File: config.mk
export PLATFORM = ihp-sg13g2
export DESIGN_NAME = e603_gnrl_cdc_tx_ctrl
export DESIGN_NICKNAME = d
export VERILOG_FILES = /design/src/rtl/e603_gnrl_cdc_tx_ctrl_pkg.sv /design/src/rtl/e603_gnrl_cdc_tx_ctrl_lib.sv /design/src/rtl/e603_gnrl_cdc_tx_ctrl.sv
export SDC_FILE = /design/constraint.sdc
export NUM_CORES = 1
export LEC_CHECK = 0
export ABC_AREA = 0
export BUFFER_PORTS_ARGS = -buffer_cell sg13g2_buf_4
export CORE_MARGIN = 30
export CORE_UTILIZATION = 47
export DETAILED_ROUTE_END_ITERATION = 16
export GPL_ROUTABILITY_DRIVEN = 0
export PLACE_DENSITY = 0.78
export SLEW_MARGIN = 40
export SYNTH_ARGS = -nofsm -noshare
export SYNTH_HDL_FRONTEND = slang
export SYNTH_SLANG_ARGS = --single-unit
File: constraint.sdc
create_clock -name clk -period 1.1 [get_ports clk]
set_input_delay 0 -clock clk [delete_from_list [all_inputs] [get_ports clk]]
set_output_delay 0 -clock clk [all_outputs]
set_load 0.01 [all_outputs]
File: src/rtl/e603_gnrl_cdc_tx_ctrl_pkg.sv
// Shared definitions for the 4-phase req/ack CDC controllers (tx and rx sides).
package e603_gnrl_cdc_tx_ctrl_pkg;

  typedef enum logic [1:0] {
    CDC_IDLE = 2'd0,
    CDC_REQ  = 2'd1,
    CDC_REL  = 2'd2
  } cdc_state_e;

  localparam int CDC_SYNC_DP = 2;
  localparam int CDC_DW_DEF  = 32;

  // Acknowledge while no transfer is outstanding breaks the handshake.
  function automatic logic cdc_ack_violation(input cdc_state_e st, input logic ack);
    return (st == CDC_IDLE) & ack;
  endfunction

endpackage

File: src/rtl/e603_gnrl_cdc_tx_ctrl_lib.sv
// Generic flop primitives: reset synchronizer chain, reset flop, load-enable reset flop.
module e603_gnrl_tech_sync #(
  parameter int            DW      = 1,
  parameter int            DP      = 2,
  parameter logic [DW-1:0] RST_VAL = {DW{1'b0}}
) (
  input  logic          clk,
  input  logic          rst_n,
  input  logic [DW-1:0] din_a,
  output logic [DW-1:0] dout
);

  logic [DP-1:0][DW-1:0] sync_r;

  // Shift the asynchronous input through DP flop stages.
  always_ff @(posedge clk or negedge rst_n) begin
    if (!rst_n) begin
      sync_r <= {DP{RST_VAL}};
    end else begin
      sync_r <= {sync_r[DP-2:0], din_a};
    end
  end

  assign dout = sync_r[DP-1];

endmodule

module e603_gnrl_dffr #(
  parameter int            DW      = 1,
  parameter logic [DW-1:0] RST_VAL = {DW{1'b0}}
) (
  input  logic          clk,
  input  logic          rst_n,
  input  logic [DW-1:0] dnxt,
  output logic [DW-1:0] qout
);

  logic [DW-1:0] qout_r;

  // Plain register with asynchronous reset.
  always_ff @(posedge clk or negedge rst_n) begin
    if (!rst_n) begin
      qout_r <= RST_VAL;
    end else begin
      qout_r <= dnxt;
    end
  end

  assign qout = qout_r;

endmodule

module e603_gnrl_dfflr #(
  parameter int            DW      = 1,
  parameter logic [DW-1:0] RST_VAL = {DW{1'b0}}
) (
  input  logic          clk,
  input  logic          rst_n,
  input  logic          lden,
  input  logic [DW-1:0] dnxt,
  output logic [DW-1:0] qout
);

  logic [DW-1:0] qout_r;

  // Register that only updates when lden is high.
  always_ff @(posedge clk or negedge rst_n) begin
    if (!rst_n) begin
      qout_r <= RST_VAL;
    end else if (lden) begin
      qout_r <= dnxt;
    end else begin
      qout_r <= qout_r;
    end
  end

  assign qout = qout_r;

endmodule

File: src/rtl/e603_gnrl_cdc_tx_ctrl.sv
// Transmit side of a 4-phase req/ack crossing: accepts a local word, holds it on
// o_dat and walks o_req through rise / ack / fall / ack-release.
module e603_gnrl_cdc_tx_ctrl
  import e603_gnrl_cdc_tx_ctrl_pkg::*;
#(
  parameter int            DW      = CDC_DW_DEF,
  parameter int            DP      = CDC_SYNC_DP,
  parameter logic [DW-1:0] DAT_RST = {DW{1'b0}}
) (
  input  logic          clk,
  input  logic          rst_n,
  input  logic          i_vld,
  output logic          i_rdy,
  input  logic [DW-1:0] i_dat,
  output logic          o_req,
  output logic [DW-1:0] o_dat,
  input  logic          ack_a,
  output logic          o_busy,
  output logic          o_done,
  output logic          o_err
);

  logic       ack_s;
  logic [1:0] state_q;
  cdc_state_e state_r;
  cdc_state_e state_nxt_s;
  logic       req_r;
  logic       done_r;
  logic       err_r;
  logic       req_nxt_s;
  logic       done_nxt_s;
  logic       err_nxt_s;
  logic       pay_ld_s;
  logic       rdy_s;

  e603_gnrl_tech_sync #(
    .DW     (1),
    .DP     (DP),
    .RST_VAL(1'b0)
  ) u_ack_sync (
    .clk  (clk),
    .rst_n(rst_n),
    .din_a(ack_a),
    .dout (ack_s)
  );

  assign state_r = cdc_state_e'(state_q);
  assign rdy_s   = (state_r == CDC_IDLE) & ~ack_s & ~err_r;

  // Next-state and next-output decode for the handshake FSM.
  always_comb begin
    state_nxt_s = state_r;
    req_nxt_s   = req_r;
    done_nxt_s  = 1'b0;
    err_nxt_s   = err_r | cdc_ack_violation(state_r, ack_s);
    pay_ld_s    = 1'b0;
    case (state_r)
      CDC_IDLE: begin
        if (i_vld & rdy_s) begin
          state_nxt_s = CDC_REQ;
          req_nxt_s   = 1'b1;
          pay_ld_s    = 1'b1;
        end else begin
          req_nxt_s   = 1'b0;
        end
      end
      CDC_REQ: begin
        if (ack_s) begin
          state_nxt_s = CDC_REL;
          req_nxt_s   = 1'b0;
        end else begin
          req_nxt_s   = 1'b1;
        end
      end
      CDC_REL: begin
        if (!ack_s) begin
          state_nxt_s = CDC_IDLE;
          done_nxt_s  = 1'b1;
        end else begin
          state_nxt_s = CDC_REL;
        end
      end
      default: begin
        state_nxt_s = CDC_IDLE;
        req_nxt_s   = 1'b0;
      end
    endcase
  end

  e603_gnrl_dffr #(
    .DW     (2),
    .RST_VAL(2'b00)
  ) u_state_dff (
    .clk  (clk),
    .rst_n(rst_n),
    .dnxt (state_nxt_s),
    .qout (state_q)
  );

  // o_req comes straight from a flop so the remote side never sees a glitch.
  e603_gnrl_dffr #(
    .DW     (3),
    .RST_VAL(3'b000)
  ) u_flag_dff (
    .clk  (clk),
    .rst_n(rst_n),
    .dnxt ({req_nxt_s, done_nxt_s, err_nxt_s}),
    .qout ({req_r, done_r, err_r})
  );

  e603_gnrl_dfflr #(
    .DW     (DW),
    .RST_VAL(DAT_RST)
  ) u_pay_dff (
    .clk  (clk),
    .rst_n(rst_n),
    .lden (pay_ld_s),
    .dnxt (i_dat),
    .qout (o_dat)
  );

  assign i_rdy  = rdy_s;
  assign o_req  = req_r;
  assign o_done = done_r;
  assign o_err  = err_r;
  assign o_busy = (state_r != CDC_IDLE);

endmodule

==> results_dict.tcl, run 1 <==
set metrics [dict create \
    tightest_slew_ns 0.221 \
    ir_drop_mv 4.93 \
    drc 0 \
    use_metal3 0.0672 \
    ys_ff_latch 39 \
    avgViaCountPerCell 5.17 \
    clkLatencyLatePin_ns 0.22 \
    vias 1096 \
    h-tree-depth 3 \
    fp.dieH_um 137 \
    tns_ns 0 \
    wl_um 6900 \
    dp.cells 168 \
    dp_hpwl_um 5460 \
    sw_frac_of_total 0.161 \
    post_drt_wl_per_cell_um 32.5 \
    metal2_usage 0.148 \
    cts.root.buffer_cell "buf_4" \
    avgSynthCellArea_um2 31.4 \
    start_util 0.481 \
    whs_ns 0.0650 \
    cp.arrival_ns 1.13 \
    synth-main-ff-cell "dfrbpq_1" \
    status "completed" \
    clock_sinks 39 \
    worstReg2RegStart "u_state_dff.qout[1]" \
    cp_data_required_time_ns 1.21 \
    p_per_area_nw_per_um2 755 \
    setup.worst_path.class "reg -> reg" \
    rows 20 \
    grt_use_total 0.0514 \
    cellLeakagePower_nw 131 \
    setup_violations 0 \
    core_region_area_um2 5810 \
    cp-end-kind "register" \
    skew_ns 0.00497 \
    area_growth_pct 60.2 \
    hold_class "in -> reg" \
    max_freq_mhz 981 \
    fillCellCount 223 \
    synth_area_um2 2790 \
    synth_top_cell_by_area "dfrbpq_1" \
    synth_nets 125 \
    cts_buffer_depth 2 \
    start_kind "register" \
    synthMostInstantiatedCell "dfrbpq_1" \
    postLayoutCoreUtil 0.770 \
    synth.area.top_cells "dfrbpq_1 (68%), mux2_1 (21%), buf_16 (4.9%)" \
    r2r_cells 5 \
    fin_crit_ns 1.02 \
    ys_warn_count 1 \
    cts_tree "done" \
    combPwrFrac 0.160 \
    rsz0062_at_grt "no" \
    slew_headroom 0.912 \
    synthCells 89 \
    tap_cells 0 \
    detail_route.first_pass.iterations 3 \
    drv_slew 0 \
    period_share 0.927 \
    insertedDiodeCount 0 \
    p_switching_uw 544 \
    use_metal4 0 \
    nets 249 \
    busiest_layer "Metal2" \
    drive_above_1_share 0.429 \
    antenna_found_initial 0 \
    grt_pass1_vias 1255 \
    drt_iter0_drc 25 \
    ff2ff_setup_slack_ns 0.08 \
    setup.worst_path.start "u_state_dff.qout[1]" \
    io_buffers 72 \
    critical_path.max_fanout 8 \
    synth.distinct_cells 14 \
    die_w_um 137 \
    stdcell_count 212 \
    endpoint "u_pay_dff.qout[6]" \
    cts_made_buffers 9 \
    grt_max_degree 9 \
    path_clk_slew_ns 0.04 \
    ys_seq_area_frac 0.684 \
    die_area_um2 18800 \
    finalHoldViolations 0 \
    intPower_mw 2.83 \
    overflow 0 \
    r2r_end "u_pay_dff.qout[6]" \
    pin_count 73 \
    synth_top_area_frac 0.684 \
    postCtsResizedCells 0 \
    synth_common_cells "dfrbpq_1 (39), mux2_1 (32), buf_16 (3), o21ai_1 (3)" \
    power.share.clock 0.180 \
    grt_pass1_wl_um 10200 \
    drv_fanout 0 \
    pwr-share-seq 0.660 \
    drtAntennaViolNets 0 \
    drv_cap 0 \
]
metrics by stage:
stage	power [mW]	cell area, µm²	setup slack, ns
finish	3.38	4470	0.0802
global route	3.50	4470	0.0214
CTS	3.40	4470	0.0823
detailed placement	2.72	3780	0.0930
global placement	2.71	3780	0.130
floorplan	2.36	2790	0.180
power by group through the flow:
stage | sequential, mW | clock, mW | combinational [mW]
2_1_floorplan | 2.27 | 0 | 0.0898
3_3_place_gp | 2.24 | 0 | 0.466
3_5_place_dp | 2.25 | 0 | 0.475
4_1_cts | 2.23 | 0.620 | 0.551
5_1_grt | 2.24 | 0.675 | 0.578
6_report | 2.23 | 0.608 | 0.541
logic make-up after synthesis:
group	count (synthesis)	synth area share
flops	39	0.684
mux	32	0.208
simple gates	8	0.0338
buf+inv	6	0.0611
compound gates	4	0.0130
final cells by class:
cell class                      count  area [µm²]  share of cell area
Timing Repair Buffer              117        1700               0.381
Inverter                            2        10.9             0.00243
Sequential cell                    39        1910               0.427
Clock inverter                      1        5.44             0.00122
Multi-Input combinational cell     44         711               0.159
Clock buffer                        9         131              0.0292
registers in the layout (all words and copies together) (netlist names):
name and cells:
u_ack_sync.dout 1, u_ack_sync.sync_r 1, u_flag_dff.qout 3, u_pay_dff.qout 32, u_state_dff.qout 2
layer usage:
layer	part of all wire	up-vias	wire length (µm)
Metal4	0.0010	0	7
Metal2	0.63	503	4340
Metal3	0.37	4	2540
Metal5	0	-	0
Metal1	-	589	-
worst max-delay path, stage by stage (launching register included):
cell	delay, ns
dfrbpq_1	0.22
nor4_2	0.20
nand2_2	0.09
buf_4	0.11
buf_2	0.14
mux2_1	0.15
cells in the final DEF (no fill, tap or decap), types with 2 or more instances in the layout:
master         Yosys  routed
buf_1              0       4
buf_2              0       5
buf_4              0      83
dfrbpq_1          39      39
dlygate4sd3_1      0      34
inv_1              2       3
mux2_1            32      32
nand2b_1           2       2
o21ai_1            3       3
worst min-delay path by stage:
stage | to | startpoint | depth (start not counted)
final | u_state_dff.qout[0] | i_vld | 4
after floorplan | u_ack_sync.sync_r[0] | ack_a | 0
after global routing | u_flag_dff.qout[2] | i_vld | 4
after detailed placement | u_ack_sync.sync_r[0] | ack_a | 1
after global placement | u_ack_sync.sync_r[0] | ack_a | 1
after CTS | u_state_dff.qout[0] | i_vld | 4
what timing repair did:
action                    in CTS  in global routing
hold endpoints to repair      38                  0
hold buffers                  34                  0
setup buffers                  0                  0
Note: power is estimated with default switching activity, not from simulation.
==> inputs of run 2 (changes only) <==
- CORE_UTILIZATION: 47 -> 30
- PLACE_DENSITY: 0.78 -> 0.53
==> results_dict.tcl, run 2 (synthesis gave the netlist of run 1 again) <==
set metrics [dict create \
    status "completed" \
    p_per_area_nw_per_um2 751 \
    start_kind "register" \
    drtAntennaViolNets 0 \
    postLayoutCoreUtil 0.495 \
    grt_pass1_vias 1286 \
    area_growth_pct 60.8 \
    avgViaCountPerCell 5.05 \
    use_metal4 0 \
    fin_area_um2 4490 \
    overflow 0 \
    ff2ff_setup_slack_ns 0.08 \
    h-tree-depth 3 \
    rows 25 \
    io_buffers 72 \
    grt_use_total 0.0403 \
    ir_drop_mv 6.27 \
    tns_ns 0 \
    start_util 0.308 \
    clock_sinks 39 \
    tap_cells 0 \
    setup_violations 0 \
    period_share 0.925 \
    whs_path_depth 3 \
    nets 251 \
    cts_tree "done" \
    worstReg2RegStart "u_state_dff.qout[0]" \
    drc 0 \
    insertedDiodeCount 0 \
    post_drt_wl_per_cell_um 33.0 \
    die_area_um2 24500 \
    drv_fanout 0 \
    metal2_usage 0.110 \
    r2r_end "u_pay_dff.qout[25]" \
    detail_route.first_pass.iterations 4 \
    path_clk_slew_ns 0.04 \
    dp_hpwl_um 5640 \
    busiest_layer "Metal2" \
    clkLatencyLatePin_ns 0.22 \
    cp-end-kind "register" \
    antenna_found_initial 0 \
    cp.arrival_ns 1.12 \
    vias 1080 \
    drive_above_1_share 0.411 \
    use_metal3 0.0573 \
    drv_slew 0 \
    skew_ns 0.00413 \
    cp_data_required_time_ns 1.21 \
    finalHoldViolations 0 \
    register_area_um2 1910 \
    min_to "u_pay_dff.qout[17]" \
    final_common_cell "buf_4" \
    r2r_cells 5 \
    pin_count 73 \
    hold_class "in -> reg" \
    place_area_um2 3790 \
    slew_headroom 0.907 \
    fp.dieH_um 156 \
    die_w_um 156 \
    max_freq_mhz 983 \
    rsz0062_at_grt "no" \
    setup.worst_path.class "reg -> reg" \
    core_region_area_um2 9070 \
    layout_common_cells "buf_4 (82), dfrbpq_1 (39), dlygate4sd3_1 (34)" \
    wl_um 7070 \
    grt_pass1_wl_um 10200 \
    largest_reg_flops 32 \
    fillCellCount 484 \
    min_from "i_vld" \
    tightest_slew_ns 0.234 \
    cts.root.buffer_cell "buf_4" \
    fin_crit_ns 1.02 \
    multi_input_area_um2 711 \
    cts_made_buffers 9 \
    cts_buffer_depth 2 \
    cellLeakagePower_nw 334 \
    drt_iter0_drc 24 \
    drv_cap 0 \
    critical_path.max_fanout 5 \
    grt_max_degree 9 \
]
## run 2: cell types whose count changed in the layout (fill, tap and decap cells not counted)
cell and delta:
buf_8 +1, buf_4 -1, buf_2 -3, buf_1 +5
## run 2: worst max path at each step
stage,from,endpoint,slack (ns),cells past startpoint
3_3_place_gp,u_state_dff.qout[0],u_pay_dff.qout[4],0.12,4
5_1_grt,u_state_dff.qout[0],u_pay_dff.qout[19],0.02,5
2_1_floorplan,u_state_dff.qout[0],u_pay_dff.qout[0],0.18,5
4_1_cts,u_state_dff.qout[1],u_pay_dff.qout[8],0.03,4
6_report,u_state_dff.qout[0],u_pay_dff.qout[25],0.08,5
3_5_place_dp,u_state_dff.qout[1],u_pay_dff.qout[8],0.05,4
## run 2: timing repair
action                                  CTS  global route
setup buffers                             0             1
hold buffers                             34             0
endpoints found under the setup margin    0            12
resized for setup                         0             1
hold endpoints to repair                 37             0
## run 2: routing by layer
| metal | vias to the layer above | wire length (µm) |
|---|---|---|
| Metal1 | 592 | - |
| Metal2 | 484 | 4320 |
| Metal3 | 4 | 2750 |
| Metal4 | 0 | 6 |
| Metal5 | - | 0 |
## run 2: power breakdown
group          switching, mW  internal [mW]
logic                  0.166          0.373
registers             0.0715           2.16
clock network          0.304          0.302
## run 2: through the flow
stage          cells  setup slack, ns  hold slack [ns]  power (mW)
6_report         214           0.0824           0.0507        3.37
5_1_grt          214           0.0244           0.0445        3.50
4_1_cts          213           0.0338           0.0404        3.41
3_5_place_dp     169           0.0527           0.0934        2.72
3_3_place_gp     169            0.125           0.0938        2.71
2_1_floorplan     89            0.180           0.0322        2.36
## run 2: layout make-up
cell class / instances / area share
clock buffers: 9 / 0.0291
clock inverters: 1 / 0.00121
inverters: 2 / 0.00242
multi-input cells: 44 / 0.158
flip-flops and latches: 39 / 0.425
repair buffers: 119 / 0.383
## run 2: critical path, cell delays in order, from the launching register on
cell and delay, ns:
dfrbpq_1 0.22, nor4_2 0.19, nand2_2 0.13, buf_4 0.12, buf_1 0.11, mux2_1 0.14
==> inputs of run 3 (changes only) <==
- PLACE_DENSITY: 0.53 -> default
- PLACE_DENSITY_LB_ADDON: default -> 0.25
==> results_dict.tcl, run 3 (synthesis gave the netlist of run 1 again) <==
set metrics [dict create \
    status "completed" \
    min_to "u_pay_dff.qout[31]" \
    setup_violations 0 \
    critPathSlowestCell "dfrbpq_1" \
    path_cells "nor4_2 -> nand2_2 -> buf_1 -> buf_1 -> mux2_1" \
    die_w_um 156 \
    insertedDiodeCount 0 \
    cts_tree "done" \
    vias 1061 \
    hold_class "in -> reg" \
    tightest_slew_ns 0.218 \
    cellLeakagePower_nw 332 \
    setup.worst_path.class "reg -> reg" \
    path_clk_slew_ns 0.04 \
    layout_common_cells "buf_4 (81), dfrbpq_1 (39), dlygate4sd3_1 (34)" \
    clock_sinks 39 \
    wl_um 6620 \
    clkLatencyLatePin_ns 0.23 \
    place_area_um2 3790 \
    pwr-share-seq 0.660 \
    drtAntennaViolNets 0 \
    cts_buffer_depth 2 \
    avgViaCountPerCell 4.89 \
    antenna_found_initial 0 \
    place_ws_ns 0.0419 \
    cp_data_required_time_ns 1.21 \
    whs_ns 0.142 \
    overflow 0 \
    drt_iter0_drc 41 \
    ff2ff_setup_slack_ns 0.08 \
    cp_common_cell "buf_1" \
    p_per_area_nw_per_um2 750 \
    cp.arrival_ns 1.13 \
    wl_metal3_um 2630 \
    max_stage_delay_ns 0.22 \
    grt_max_degree 9 \
    rows 25 \
    intPower_mw 2.83 \
    critical_path.max_fanout 6 \
    grt_use_total 0.0392 \
    start_kind "register" \
    fp.dieH_um 156 \
    period_share 0.925 \
    fin_area_um2 4490 \
    grt_pass1_vias 1308 \
    tns_ns 0 \
    cts_made_buffers 9 \
    fillCellCount 493 \
    power.share.clock 0.181 \
    setup.worst_path.start "u_state_dff.qout[1]" \
    dp_hpwl_um 5540 \
    tap_cells 0 \
    drv_cap 0 \
    start_util 0.308 \
    whs_path_depth 4 \
    cts.root.buffer_cell "buf_4" \
    p_switching_uw 536 \
    io_buffers 72 \
    ir_drop_mv 2.50 \
    sw_frac_of_total 0.159 \
    drv_slew 0 \
    max_freq_mhz 983 \
    area_growth_pct 60.9 \
    drc 0 \
    h-tree-depth 3 \
    largest_reg_flops 32 \
    skew_ns 0.00308 \
    worstReg2RegStart "u_state_dff.qout[1]" \
    wl_metal4_um 18 \
    post_drt_wl_per_cell_um 30.5 \
    grt_pass1_wl_um 9840 \
    r2r_end "u_pay_dff.qout[0]" \
    cp-end-kind "register" \
    r2r_cells 5 \
    layout_setup_ws_ns 0.0828 \
    fin_crit_ns 1.02 \
    drive_above_1_share 0.406 \
    detail_route.first_pass.iterations 4 \
    pin_count 73 \
    finalHoldViolations 0 \
    core_region_area_um2 9070 \
    final_common_cell "buf_4" \
    drv_fanout 0 \
    slew_headroom 0.913 \
    wl_metal2_um 3980 \
    die_area_um2 24500 \
    combPwrFrac 0.160 \
    nets 254 \
    min_from "i_vld" \
]
[run 3: changes by cell type in the layout (fill, tap and decap cells not counted)]
| cell | change |
|---|---|
| buf_1 | +3 |
| buf_2 | +2 |
| buf_4 | -1 |
| buf_8 | -1 |
[run 3: through the flow]
stage,cells,power [mW],utilization
after floorplan,89,2.36,-
after global placement,172,2.71,0.418
after detailed placement,172,2.72,0.418
after CTS,216,3.41,0.494
after global routing,217,3.51,0.495
final,217,3.37,0.495
[run 3: worst max path at each step]
stage,end,slack (ns),cells after the start
6_report,u_pay_dff.qout[0],0.08,5
5_1_grt,u_pay_dff.qout[0],-0.003,5
4_1_cts,u_pay_dff.qout[25],0.03,4
3_5_place_dp,u_pay_dff.qout[25],0.04,4
3_3_place_gp,u_pay_dff.qout[23],0.09,4
2_1_floorplan,u_pay_dff.qout[0],0.18,5
[run 3: area by class of cell]
cell class / count / area [µm²] / share of cell area
clock buffer: 9 / 131 / 0.0291
timing repair buffer: 122 / 1720 / 0.384
multi-input combinational: 44 / 711 / 0.158
inverter: 2 / 10.9 / 0.00242
sequential: 39 / 1910 / 0.425
clock inverter: 1 / 5.44 / 0.00121
[run 3: critical path, delay by kind of cell (launching register included)]
kind                   cells  cell delay, ns
buffers and inverters      2            0.21
flip-flops                 1            0.22
multiplexers               1            0.14
AND/OR/NAND/NOR            2            0.34
[run 3: power groups by stage]
stage / Clock [mW] / Combinational (mW) / Sequential [mW]
6_report: 0.609 / 0.538 / 2.22
5_1_grt: 0.692 / 0.579 / 2.24
4_1_cts: 0.628 / 0.553 / 2.23
3_5_place_dp: 0 / 0.474 / 2.25
3_3_place_gp: 0 / 0.468 / 2.25
2_1_floorplan: 0 / 0.0898 / 2.27
[run 3: timing repair]
item                                   4_1_cts  5_1_grt
hold buffers                                34        0
setup endpoints to repair                    0       18
setup buffers                                0        1
gates resized for setup                      0        1
endpoints found under the hold margin       36        0
[run 3: per-layer routing]
metal / track usage / vias up / part of all wire
Metal3: 0.0585 / 7 / 0.40
Metal2: 0.104 / 455 / 0.60
Metal5: 0 / - / 0
Metal1: - / 599 / -
Metal4: 0 / 0 / 0.0027
